===== config.mk =====
export PLATFORM = asap7
export DESIGN_NAME = pea_token_writer
export DESIGN_NICKNAME = d
export VERILOG_FILES = /design/src/rtl/pea_pkg.sv /design/src/rtl/pea_token_writer.sv
export SDC_FILE = /design/constraint.sdc
export NUM_CORES = 1
export LEC_CHECK = 0
export ABC_AREA = 1
export BUFFER_PORTS_ARGS = -buffer_cell BUFx2_ASAP7_75t_R
export CAP_MARGIN = 20
export CORE_MARGIN = 2
export CORE_UTILIZATION = 49
export CORNER = TC
export DETAILED_ROUTE_END_ITERATION = 12
export PLACE_DENSITY = 0.83
export RECOVER_POWER = 25
export SLEW_MARGIN = 40
export SYNTH_ARGS = -nofsm -noshare
export SYNTH_HDL_FRONTEND = slang
export SYNTH_SLANG_ARGS = --single-unit

===== constraint.sdc =====
# times in ps, capacitances in fF
create_clock -name clk -period 220 [get_ports clk]
set_clock_uncertainty 10 [all_clocks]
set_input_delay 0 -clock clk [delete_from_list [all_inputs] [get_ports clk]]
set_output_delay 0 -clock clk [all_outputs]
set_load 1 [all_outputs]

===== src/rtl/pea_pkg.sv =====
// Shared definitions for the PEA host interface: token field layout, opcodes,
// writer FSM states and a constant log2 helper for sizing free-space ports.
package pea_pkg;

    localparam int CMD_MSB  = 15;
    localparam int CMD_LSB  = 8;
    localparam int ARG1_MSB = 7;
    localparam int ARG1_LSB = 5;
    localparam int ARG2_MSB = 4;
    localparam int ARG2_LSB = 0;

    localparam logic [7:0] OP_NOP       = 8'h00;
    localparam logic [7:0] OP_LOAD_COEF = 8'h01;
    localparam logic [7:0] OP_LOAD_DATA = 8'h02;
    localparam logic [7:0] OP_RUN       = 8'h03;

    typedef enum logic [1:0] {
        IDLE,
        WAIT_SPACE,
        WR_CTRL,
        WR_DATA
    } wr_state_t;

    // Ceiling log2; a 1024-word FIFO yields a 10-bit free-space count.
    function automatic int log2(input int value);
        int result;
        result = 0;
        for (int v = value - 1; v > 0; v = v >> 1) begin
            result = result + 1;
        end
        return result;
    endfunction

endpackage


===== src/rtl/pea_token_writer.sv =====
// Host-side writer for the PEA input FIFOs: packs one request into a control
// token and streams its data words, only once both FIFOs can hold the command.
module pea_token_writer
    import pea_pkg::*;
#(
    parameter int WORD_SIZE   = 16,
    parameter int BUFFER_SIZE = 1024,
    parameter int MAX_DATA    = 32,
    localparam int FS_W       = log2(BUFFER_SIZE)
) (
    input  logic                 clk,
    input  logic                 rst,
    input  logic                 req_valid,
    output logic                 req_ready,
    input  logic [7:0]           req_cmd,
    input  logic [2:0]           req_arg1,
    input  logic [4:0]           req_arg2,
    input  logic [5:0]           req_ndata,
    input  logic                 src_valid,
    output logic                 src_ready,
    input  logic [WORD_SIZE-1:0] src_data,
    input  logic [FS_W-1:0]      control_free_space,
    input  logic [FS_W-1:0]      data_free_space,
    output logic                 control_wr_en,
    output logic [WORD_SIZE-1:0] control_out,
    output logic                 data_wr_en,
    output logic [WORD_SIZE-1:0] data_out,
    output logic                 done,
    output logic                 err
);

    wr_state_t            state, state_nxt;
    logic [7:0]           cmd_q, cmd_d;
    logic [2:0]           arg1_q, arg1_d;
    logic [4:0]           arg2_q, arg2_d;
    logic [5:0]           ndata_q, ndata_d;
    logic [5:0]           remaining_q, remaining_d;
    logic                 control_wr_en_d, data_wr_en_d, done_d, err_d;
    logic [WORD_SIZE-1:0] control_out_d, data_out_d;
    logic [WORD_SIZE-1:0] token;

    always_comb begin
        token                     = '0;
        token[CMD_MSB:CMD_LSB]    = cmd_q;
        token[ARG1_MSB:ARG1_LSB]  = arg1_q;
        token[ARG2_MSB:ARG2_LSB]  = arg2_q;
    end

    always_ff @(posedge clk or posedge rst) begin
        if (rst) begin
            state         <= IDLE;
            cmd_q         <= '0;
            arg1_q        <= '0;
            arg2_q        <= '0;
            ndata_q       <= '0;
            remaining_q   <= '0;
            control_wr_en <= 1'b0;
            control_out   <= '0;
            data_wr_en    <= 1'b0;
            data_out      <= '0;
            done          <= 1'b0;
            err           <= 1'b0;
        end else begin
            state         <= state_nxt;
            cmd_q         <= cmd_d;
            arg1_q        <= arg1_d;
            arg2_q        <= arg2_d;
            ndata_q       <= ndata_d;
            remaining_q   <= remaining_d;
            control_wr_en <= control_wr_en_d;
            control_out   <= control_out_d;
            data_wr_en    <= data_wr_en_d;
            data_out      <= data_out_d;
            done          <= done_d;
            err           <= err_d;
        end
    end

    // Space is checked once for the whole command; as sole writer we never
    // see it shrink, so per-word rechecks are unnecessary.
    always_comb begin
        state_nxt       = state;
        cmd_d           = cmd_q;
        arg1_d          = arg1_q;
        arg2_d          = arg2_q;
        ndata_d         = ndata_q;
        remaining_d     = remaining_q;
        control_wr_en_d = 1'b0;
        control_out_d   = control_out;
        data_wr_en_d    = 1'b0;
        data_out_d      = data_out;
        done_d          = 1'b0;
        err_d           = 1'b0;
        req_ready       = 1'b0;
        src_ready       = 1'b0;

        case (state)
            IDLE: begin
                req_ready = 1'b1;
                if (req_valid) begin
                    cmd_d   = req_cmd;
                    arg1_d  = req_arg1;
                    arg2_d  = req_arg2;
                    ndata_d = req_ndata;
                    if (int'(req_ndata) > MAX_DATA) begin
                        err_d = 1'b1;
                    end else begin
                        state_nxt = WAIT_SPACE;
                    end
                end
            end
            WAIT_SPACE: begin
                if ((control_free_space != '0) &&
                    (int'(data_free_space) >= int'(ndata_q))) begin
                    state_nxt = WR_CTRL;
                end
            end
            WR_CTRL: begin
                control_wr_en_d = 1'b1;
                control_out_d   = token;
                if (ndata_q == 6'd0) begin
                    done_d    = 1'b1;
                    state_nxt = IDLE;
                end else begin
                    remaining_d = ndata_q;
                    state_nxt   = WR_DATA;
                end
            end
            WR_DATA: begin
                src_ready = 1'b1;
                if (src_valid) begin
                    data_wr_en_d = 1'b1;
                    data_out_d   = src_data;
                    remaining_d  = remaining_q - 6'd1;
                    if (remaining_q == 6'd1) begin
                        done_d    = 1'b1;
                        state_nxt = IDLE;
                    end
                end
            end
            default: state_nxt = IDLE;
        endcase
    end

endmodule


# Yosys cells after proc, flatten, opt, wreduce, memory -nomap -nowiden
# Cells that the tools add are included.
# op_classes
shift	0
magnitude_cmp	2
reduce_logical	9
n_mux	22
n_mul	0
div_mod_pow	0
bitwise	0
n_eq_ne	10
addsub	1
# ops
operator	count
2-to-1 mux 2 bit	6
2-to-1 mux 6 bit	2
inequality test 2 bit, second input constant	6
case mux 6 bit (2 select lines)	1
2-to-1 mux 1 bit	11
greater-or-equal comparator 10 x 6 -> 1 bit	1
nonzero test 10 bit	1
case mux 2 bit (4 select lines)	1
equality test 6 x 1 -> 1 bit, second input constant	1
greater-than comparator 6 bit, second input constant	1
zero test 6 bit	1
subtractor 6 x 1 -> 6 bit, second input constant	1
AND reduction 5 bit	1
equality test 2 bit, second input constant	2
AND reduction 2 bit	2
AND reduction 3 bit	1
equality test 2 x 1 -> 1 bit, second input constant	1
zero test 2 bit	1
case mux 1 bit (2 select lines)	1
nonzero test 2 bit	1
logical AND 1 bit	1
# totals
romBits	0
inputBits	62
latch_bits	0
mem_bits_rw	0
reg_bits	66
out_inout_bits	38
memories	0
elab_cells	56

# Logic depth before layout (Yosys ltp)
# Gate-level depths: netlist (run 1).
# logic_depth
ltp_word	4
depth_mapped	8
mapped_depth_nobuf	8

# Worst setup path before layout (run 1)
# No wires, ideal clock.
# synth_path
path_type	register -> register
from	register ndata_q[1]
to	register remaining_q[0]
arrival_time_ps	216.9
path_stages_with_launch	8
period_less_slack_ps	245.7
path_buffers	0
setup_time_ps	18.7
required_time_ps	191.3
setup_slack_ps	-25.7
path_cell_list	DFFASRHQNx1 -> AND2x2 -> AND4x2 -> NOR2x2 -> NOR2x2 -> INVx3 -> NOR2x1 -> AO21x2
# synth_via
elab_chain_len	3
# synth_lines
item	line_no	text
from (decl)	pea_token_writer.sv:36	logic [5:0] ndata_q, ndata_d;
from (signal assigned)	pea_token_writer.sv:68	ndata_q <= ndata_d;
zero test 6 bit	pea_token_writer.sv:121	if (ndata_q == 6'd0) begin
inequality test 2 bit (no source line)	--	
AND reduction 3 bit (no source line)	--	
to (signal assigned)	pea_token_writer.sv:69	remaining_q <= remaining_d;
to (decl)	pea_token_writer.sv:37	logic [5:0] remaining_q, remaining_d;
# Every way passes these cells.
# A chain may end at the register's enable or synchronous reset.

# Worst setup path after layout (run 1)
# layout_path
from	register ndata_q[2]
to	register state[0]
# layout_via
elab_chain_len	4
word_cells_on_any_way	7
classes_between	order compare (1); eq/ne (1); mux (2); reduce/logical (3)
# layout_lines
item	line_no	text
greater-or-equal comparator 10 x 6 -> 1 bit	pea_token_writer.sv:114	(int'(data_free_space) >= int'(ndata_q))) begin
logical AND 1 bit	pea_token_writer.sv:113	if ((control_free_space != '0) &&
inequality test 2 bit (no source line)	--	
AND reduction 5 bit (no source line)	--	
to (signal assigned)	pea_token_writer.sv:64	state <= state_nxt;
to (decl)	pea_token_writer.sv:32	wr_state_t state, state_nxt;
# Parallel ways exist; a longest one is shown, timed or not.

==> out/metrics.cfg, run 1 <==
[power_and_ir_drop]
p_leak_nw=62.0
p_int_w=0.00140
powerDensity_nw_per_um2=28100
total_power_w=0.00231
sequentialPowerShare_pct=31.9
p_comb_share_pct=58.7
p_sw_share_pct=39.5
clockPowerShare_pct=9.5
p_switching_w=0.000912
ir_drop_v=0.0106

[placed_design]
gp_congestion=0.548
dp.cells=601
pre_cts_ws_ps=-21.4
hpwl_um=852
portBuffers=99

[logic_synthesis]
synth.top_cell.area_share_pct=51.1
avgSynthCellArea_um2=0.140
synth_cells=349
yosysTopAreaCell=DFFASRHQNx1
synth_area_um2=49.0
synth_cell_type_count=27
yosysWarnings=1
synth-seq-cells=66
synthTopCellsByArea=DFFASRHQNx1 (51%), NOR2x1 (14%), AO21x1 (11%)
synth_seq_area_share_pct=51.1

[timing]
worst_slew_pin_slew_ps=140
grt_setup_unrepaired=yes
holdWs_ps=4.20
hold_violations=0
fin_ws_ps=-31.1
drv_slew=0
relSlewSlack_pct=56.1
max_freq_mhz=3980
setup_violations=65
fin_crit_sh_pct=114
post-route-min-period_ps=251

[drt]
m2_length_um=467
wirelength_um=1590
drcViolationCount=0
wl_per_cell_um=1.97
routed-wl-m3_um=845
ant_nets=0
drt_pass1_iterations=3
m4_length_um=199
num_vias=4722
drt-initial-drc-count=67
via_per_inst=5.86

[critical_path]
crit_required_ps=255
worstPathMaxFanout=4
cp-end-kind=flop
path_class=reg -> reg
crit_path_start_kind=flop
crit_arrival_ps=286

[floorplanning]
fp.dieArea_um2=196
core_area_um2=96.6
initial_core_util_pct=50.7
rows=36
die_w_um=14.0
pin_count=100
fp.dieH_um=14.0

[cts]
clock_latency_ps=64
cts_tree=done
clkTransAtPathRegs_ps=37
cts_buffer_depth=2
cts_buffers=9
clock-root-buffer=BUFx2
htree_levels=3
clkSinkCount=66

[final_layout]
antennaDiodeCount=0
drive_gt1_share_pct=55.9
nets=791
fin_cells=806
area_delta_synth_final_pct=68.2

[global_route]
grt_pass1_vias=4212
grt.total_usage_pct=8.01
overflow=0
grt_max_degree=33
grt_pass1_wl_um=2050

[worst_hold_path]
hp-class=in -> reg

[outcome]
violations=negative setup slack
status=finished, violations left

[job]
cap_violations=0

[what timing repair did]
| action | CTS | global route |
|---|---|---|
| hold buffers | 127 | 41 |
| endpoints found under the hold margin | 111 | 21 |
| setup buffers | 7 | 6 |
| endpoints found under the setup margin | 47 | 55 |
| pin swaps | 14 | 10 |
| cloned | 1 | 7 |
| resized for setup | 10 | 61 |
[logic make-up (layout without fill, tap and decap cells)]
kind of cell	count (synthesis)	count (layout)	synth area share, %
simple gates	118	118	21.9
compound gates	82	82	15.7
buf+inv	73	393	8.22
flops	66	66	51.1
xor+xnor	9	9	2.95
other cells	1	66	0.0893
[sequential cells by signal (all words and copies together) (netlist names)]
name	cells
ndata_q	6
arg2_q	5
data_out	16
done	1
cmd_q	8
remaining_q	6
data_wr_en	1
control_wr_en	1
arg1_q	3
state	2
control_out	16
err	1
[power by group through the flow]
stage | clock (W) | combinational (W) | sequential [W]
after CTS | 0.000216 | 0.00115 | 0.000696
after floorplan | 0 | 0.000761 | 0.000709
after detailed placement | 0 | 0.00105 | 0.000710
after global placement | 0 | 0.00103 | 0.000705
after global routing | 0.000226 | 0.00141 | 0.000746
final | 0.000218 | 0.00136 | 0.000737
[final cells by class]
class	count	area [um^2]
Fill cell	335	14.2
Tap cell	72	2.10
Tie cell	66	2.89
Clock inverter	5	0.452
Inverter	58	2.65
Timing Repair Buffer	319	26.2
Multi-Input combinational cell	209	22.1
Clock buffer	11	0.933
Sequential cell	66	25.0
[synthesized netlist by cell type]
cell type    count
AND3x1           6
INVx4            1
BUFx3            8
OR2x2            2
AND2x4           1
NOR3x1           2
BUFx2            4
NAND2x1         11
AND4x2           1
XNOR2x2          4
OAI21x1          7
BUFx6f           2
AOI21x1          8
DFFASRHQNx1     66
NOR2x2           3
OR3x1            1
INVx1           55
NOR2x1          78
INVx3            1
INVx2            1
AO32x1           1
BUFx4f           1
TIEHIx1          1
AO21x1          61
AND2x2          13
AO21x2           5
XOR2x2           5
[metal layers]
| metal | part of all wire, % | track usage [%] | vias to the layer above |
|---|---|---|---|
| M7 | 0 | 0 | - |
| M6 | 0 | 0 | 0 |
| M5 | 4.7 | 2.43 | 2 |
| M4 | 13 | 3.62 | 62 |
| M3 | 53 | 17.2 | 394 |
| M2 | 29 | 15.7 | 2499 |
| M1 | - | - | 1765 |
[placed cells by master (no fill, tap or decap), drive strengths merged]
master,instances
AND4,1
NAND2,11
NOR2,81
AO21,66
OR3,1
AND2,14
DFFASRHQN,66
AO32,1
AND3,6
AOI21,8
OAI21,7
XNOR2,4
TIEHI,66
XOR2,5
NOR3,2
OR2,2
INV,63
BUF,330
[worst max-delay path: stages (launching register included)]
cell,delay [ps]
DFFASRHQNx1,80
BUFx3,31
XNOR2x2,31
NOR2x1,13
AOI21x1,14
OAI21x1,12
NAND2x1,13
AOI21x1,13
AOI21x1,14
[per-stage QoR]
step / setup TNS, ps / utilization [%] / cell area (um^2)
floorplan: -213 / - / 51.8
global placement: -107 / 65.2 / 63.0
detailed placement: -150 / 65.2 / 63.0
CTS: -170 / 77.4 / 74.7
global route: -1133 / 85.3 / 82.4
finish: -775 / 85.3 / 82.4
[final timing paths]
kind	start	to	slack, ps	cells past startpoint
max	ndata_q[2]	state[0]	-31	8
min	data_free_space[6]	state[0]	4	8
max reg2reg	ndata_q[2]	state[0]	-31	8
min reg2reg	control_out[14]	control_out[14]	58	2
max in group asynchronous	rst	control_out[1]	107	7
min in group asynchronous	rst	control_out[13]	33	7
No activity file was read; power rests on OpenSTA's default activity.
==> run 2: changes to the inputs <==
--- a/config.mk
+++ b/config.mk
@@ -12,7 +12,7 @@
 export CORE_UTILIZATION = 49
 export CORNER = TC
 export DETAILED_ROUTE_END_ITERATION = 12
-export PLACE_DENSITY = 0.83
+export PLACE_DENSITY_LB_ADDON = 0.1
 export RECOVER_POWER = 25
 export SLEW_MARGIN = 40
 export SYNTH_ARGS = -nofsm -noshare
==> run 2 against run 1 <==
  * The run still ends with negative setup slack unresolved
  * Power shrank 2.7%
  * Sequential power hardly changed
  * Non-clock buffer count grew 3
  * Register-to-register slack improved by 7 ps
  * Combinational power down 3%
  * Die area stayed put
  * Critical endpoint is now remaining_q[0]
  * Setup slack better by 7.5 ps
  * Utilization fell by 0.23 points
==> out/metrics.cfg, run 2 (synthesis gave the netlist of run 1 again) <==
[outcome]
status=finished, violations left
violations=negative setup slack

[critical_path]
reg2reg_from=ndata_q[5]
r2r_cells=7
cp-end-kind=flop
path_class=reg -> reg
crit_slowest_cell=DFFASRHQNx1
crit_arrival_ps=280
path_common_cell=NOR2x2
crit_required_ps=257
crit_path_cell_trace=AND2x2 > AND4x2 > NOR2x2 > NOR2x2 > INVx3 > NOR2x1 > AO21x2
rrSetupSlack_ps=-24
r2r_end=remaining_q[0]
crit_path_start_kind=flop
cpPeakStageDelay_ps=70
worstPathMaxFanout=6

[final_layout]
area_delta_synth_final_pct=67.7
drive_gt1_share_pct=56.2
top_regs=control_out (16), data_out (16), cmd_q (8)
fin_cells=809
final.fill_count=352
final_common_cell=BUFx2
antennaDiodeCount=0
finalCoreUtilization_pct=85.1
nets=794
layout_common_cells=BUFx2 (282), DFFASRHQNx1 (66), TIEHIx1 (66)

[drt]
drt-initial-drc-count=76
num_vias=4554
wl_per_cell_um=1.78
drcViolationCount=0
via_per_inst=5.63
ant_nets=0
m2_length_um=436
m4_length_um=166
wirelength_um=1440
drt_pass1_iterations=3
routed-wl-m3_um=760

[power_and_ir_drop]
p_switching_w=0.000883
clockPowerShare_pct=8.7
sequentialPowerShare_pct=32.7
ir_drop_v=0.0107
powerDensity_nw_per_um2=27400
p_comb_share_pct=58.5
p_int_w=0.00136
total_power_w=0.00225
p_sw_share_pct=39.3
p_leak_nw=61.3

[timing]
post-route-min-period_ps=244
worst_slew_pin_slew_ps=214
setup-tns-final_ps=-765
relSlewSlack_pct=33.1
hold_violations=0
fin_ws_ps=-23.7
max_freq_mhz=4100
drv_slew=0
setup_violations=63
fin_crit_sh_pct=111
grt_setup_unrepaired=yes
holdWs_ps=0.111

[floorplanning]
fp.dieArea_um2=196
pin_count=100
initial_core_util_pct=50.7
core_area_um2=96.6
die_w_um=14.0
rows=36
fp.dieH_um=14.0

[global_route]
grt.total_usage_pct=7.61
grt_pass1_wl_um=1970
overflow=0
grt_pass1_vias=4141
grt_max_degree=50

[worst_hold_path]
hp-start=control_free_space[3]
hp-class=in -> reg
whs_endpoint=state[0]
worstHoldPathCells=8

[cts]
clkTransAtPathRegs_ps=37
clock-root-buffer=BUFx2
cts_tree=done
clock_latency_ps=64
htree_levels=3
clkSinkCount=66
cts_buffer_depth=2
cts_buffers=9

[placed_design]
hpwl_um=789
dp.cells=602
gp_congestion=0.540
portBuffers=99

[job]
cap_violations=0

run 2: cell types whose count changed in the layout (fill, tap and decap cells not counted), moves of 2 or more:
cell	delta
BUFx6f	+5
BUFx4f	-2
AND2x2	-2
AND2x4	+3
BUFx12f	-5
BUFx2	+4
run 2: final cells by class:
| type | instances | area (um^2) | share of cell area, % |
|---|---|---|---|
| Tie cell | 66 | 2.89 | 3.51 |
| Multi-Input combinational cell | 209 | 22.3 | 27.1 |
| Tap cell | 72 | 2.10 | 2.56 |
| Timing Repair Buffer | 322 | 26.0 | 31.6 |
| Sequential cell | 66 | 25.0 | 30.5 |
| Clock inverter | 6 | 0.510 | 0.621 |
| Clock buffer | 10 | 0.729 | 0.887 |
| Inverter | 58 | 2.64 | 3.21 |
run 2: routing by layer:
metal	up-vias	share of wire (%)	GRT usage (%)
M3	332	53	15.9
M5	0	5.1	2.64
M2	2389	30	15.5
M6	0	0	0
M4	62	12	3.12
M7	-	0	0
M1	1771	-	-
run 2: worst max-delay path by stage:
stage | slack [ps] | from | cells past startpoint | endpoint
2_1_floorplan | -22 | ndata_q[1] | 7 | remaining_q[0]
4_1_cts | -23 | ndata_q[5] | 9 | state[0]
6_report | -24 | ndata_q[5] | 7 | remaining_q[0]
3_3_place_gp | -15 | ndata_q[5] | 9 | state[0]
5_1_grt | -30 | remaining_q[0] | 7 | remaining_q[5]
3_5_place_dp | -20 | ndata_q[5] | 9 | state[0]
run 2: through the flow:
step | instance area [um^2] | worst slack [ps]
floorplan | 51.8 | -22.2
global placement | 63.1 | -15.2
detailed placement | 63.1 | -20.2
CTS | 75.3 | -23.3
global route | 82.1 | -30.4
finish | 82.1 | -23.7
run 2: critical path: cells and delay by family (launching register included):
family                 cells  cell delay (ps)
AOI/OAI and AO/OA          1               17
buffers and inverters      1               15
DFF                        1               70
and+or+nand+nor            5              114
run 2: power groups by stage:
stage | Combinational (W) | Sequential (W) | Clock (W)
6_report | 0.00132 | 0.000735 | 0.000197
5_1_grt | 0.00137 | 0.000746 | 0.000209
4_1_cts | 0.00116 | 0.000696 | 0.000199
3_5_place_dp | 0.00104 | 0.000708 | 0
3_3_place_gp | 0.00104 | 0.000704 | 0
2_1_floorplan | 0.000761 | 0.000709 | 0
run 2: what timing repair did:
item | in CTS | in global routing
endpoints found under the setup margin | 60 | 60
hold endpoints to repair | 110 | 21
hold buffers | 128 | 45
gates resized for setup | 15 | 53
pin swaps | 13 | 20
setup buffers | 10 | 3
cloned | 2 | 3
==> run 3: changes to the inputs <==
--- a/config.mk
+++ b/config.mk
@@ -12,7 +12,7 @@
 export CORE_UTILIZATION = 49
 export CORNER = TC
 export DETAILED_ROUTE_END_ITERATION = 12
-export PLACE_DENSITY_LB_ADDON = 0.1
+export PLACE_DENSITY = 0.9
 export RECOVER_POWER = 25
 export SLEW_MARGIN = 40
 export SYNTH_ARGS = -nofsm -noshare
==> run 3 against run 2 <==
  * The flow still finishes with violations (negative setup slack)
  * Non-clock buffer count rose by 1
  * Wire length rose by 15%
  * Combinational power barely moved
  * Flip-flop and latch count did not move
  * Fmax fell by 4.4%
  * Die area did not move
  * Critical endpoint unchanged
  * Sequential power fell by 0.5%
  * Critical path type unchanged
  * Power rose by 1.6%
  * Highest routed layer unchanged
==> out/metrics.cfg, run 3 (synthesis gave the netlist of run 1 again) <==
[timing]
fin_ws_ps=-34.8
hold_violations=0
worst_slew_pin_slew_ps=200
grt_setup_unrepaired=yes
max_freq_mhz=3920
setup_violations=60
drv_slew=0
setup-tns-final_ps=-985
relSlewSlack_pct=37.3
post-route-min-period_ps=255
fin_crit_sh_pct=116

[worst_hold_path]
hp-start=control_free_space[7]
whs_endpoint=state[1]
hp-class=in -> reg
worstHoldPathCells=7

[critical_path]
worstPathMaxFanout=6
cp-end-kind=flop
crit_required_ps=258
reg2reg_from=state[0]
path_class=reg -> reg
path_delay_family=flip-flops
crit_path_cell_trace=INVx2 > NOR2x2 > INVx4 > NOR2x2 > NOR2x2 > INVx3 > NOR2x1 > AO21x2
worst-path-buf-inv=3
crit_arrival_ps=293
crit_slowest_cell=DFFASRHQNx1
startpoint=state[0]
r2r_end=remaining_q[0]
cpPeakStageDelay_ps=83
path_common_cell=NOR2x2
r2r_cells=8
rrSetupSlack_ps=-35
crit_path_start_kind=flop

[global_route]
grt_pass1_vias=4197
grt.total_usage_pct=7.98
grt_max_degree=47
grt_pass1_wl_um=2040
overflow=0

[drt]
drt-initial-drc-count=91
routed-wl-m3_um=891
via_per_inst=5.89
m4_length_um=187
ant_nets=0
num_vias=4773
wl_per_cell_um=2.03
m2_length_um=476
wirelength_um=1650
drt_pass1_iterations=4
drcViolationCount=0

[final_layout]
finalCoreUtilization_pct=85.2
final.fill_count=304
top_regs=control_out (16), data_out (16), cmd_q (8)
regArea_um2=25.0
area_delta_synth_final_pct=67.9
layout_common_cells=BUFx2 (282), DFFASRHQNx1 (66), TIEHIx1 (66)
multi_input_comb_area_um2=21.9
drive_gt1_share_pct=55.3
final_common_cell=BUFx2
antennaDiodeCount=0
nets=795

[power_and_ir_drop]
powerDensity_nw_per_um2=27800
p_leak_nw=62.1
ir_drop_v=0.0113

[cts]
cts_tree=done
clock_latency_ps=65
clock-root-buffer=BUFx2
clkSinkCount=66
cts_buffers=9
clkTransAtPathRegs_ps=38
htree_levels=3
cts_buffer_depth=2

[placed_design]
portBuffers=99
hpwl_um=832
gp_congestion=0.557

[floorplanning]
fp.dieH_um=14.0
core_area_um2=96.6
die_w_um=14.0
rows=36
pin_count=100
fp.dieArea_um2=196
initial_core_util_pct=50.7

[outcome]
status=finished, violations left
violations=negative setup slack

[job]
cap_violations=0

==> run 3: how the worst max path moves through the flow <==
stage                           endpoint  slack, ps  cells past startpoint
after global placement          state[0]        -15                      9
after CTS                      req_ready        -21                      4
final                     remaining_q[0]        -35                      8
after floorplan           remaining_q[0]        -22                      7
after detailed placement        state[0]        -22                      9
after global routing      remaining_q[5]        -40                      7
==> run 3: routing by layer <==
layer	global-route usage [%]	share of wire [%]
M6	0	0
M7	0	0
M3	17.4	54
M4	3.30	11
M2	15.2	29
M5	2.99	5.5
==> run 3: area by class of cell <==
class,count,share of cell area [%]
clock inverter,5,0.532
sequential,66,30.4
tie,66,3.51
multi-input combinational,209,26.6
clock buffer,11,1.26
tap,72,2.55
timing repair buffer,323,31.9
inverter,58,3.21
==> run 3: metrics by stage <==
| stage | area (um^2) | setup WS [ps] | total power (W) | instances | hold slack, ps |
|---|---|---|---|---|---|
| final | 82.2 | -34.8 | 0.00228 | 810 | 0.151 |
| after floorplan | 51.8 | -22.2 | 0.00147 | 414 | -2.10 |
| after detailed placement | 63.3 | -21.6 | 0.00177 | 604 | 14.8 |
| after CTS | 74.8 | -20.9 | 0.00207 | 749 | -26.9 |
| after global routing | 82.2 | -39.8 | 0.00235 | 810 | -1.65 |
| after global placement | 63.3 | -15.4 | 0.00175 | 604 | 13.8 |
==> run 3: timing repair <==
| action | 4_1_cts | 5_1_grt |
|---|---|---|
| endpoints found under the hold margin | 104 | 21 |
| gates resized for setup | 13 | 54 |
| setup endpoints to repair | 65 | 64 |
| setup buffers | 2 | 5 |
| pin swaps | 9 | 6 |
| hold buffers | 126 | 49 |
| cloned | 1 | 7 |
==> run 3: tightest hold or removal path: stages <==
cell,delay [ps]
BUFx2,15
NOR2x1,7
AND3x1,22
AND2x2,21
AOI21x1,9
OAI21x1,12
AOI21x1,9
==> run 3: report_power, final <==
part	switching, W	total [W]	leakage [nW]	internal [W]
clock	0.000142	0.000228	1.67	0.0000863
combinational	0.000608	0.00133	49.3	0.000717
sequential	0.000147	0.000731	11.2	0.000584
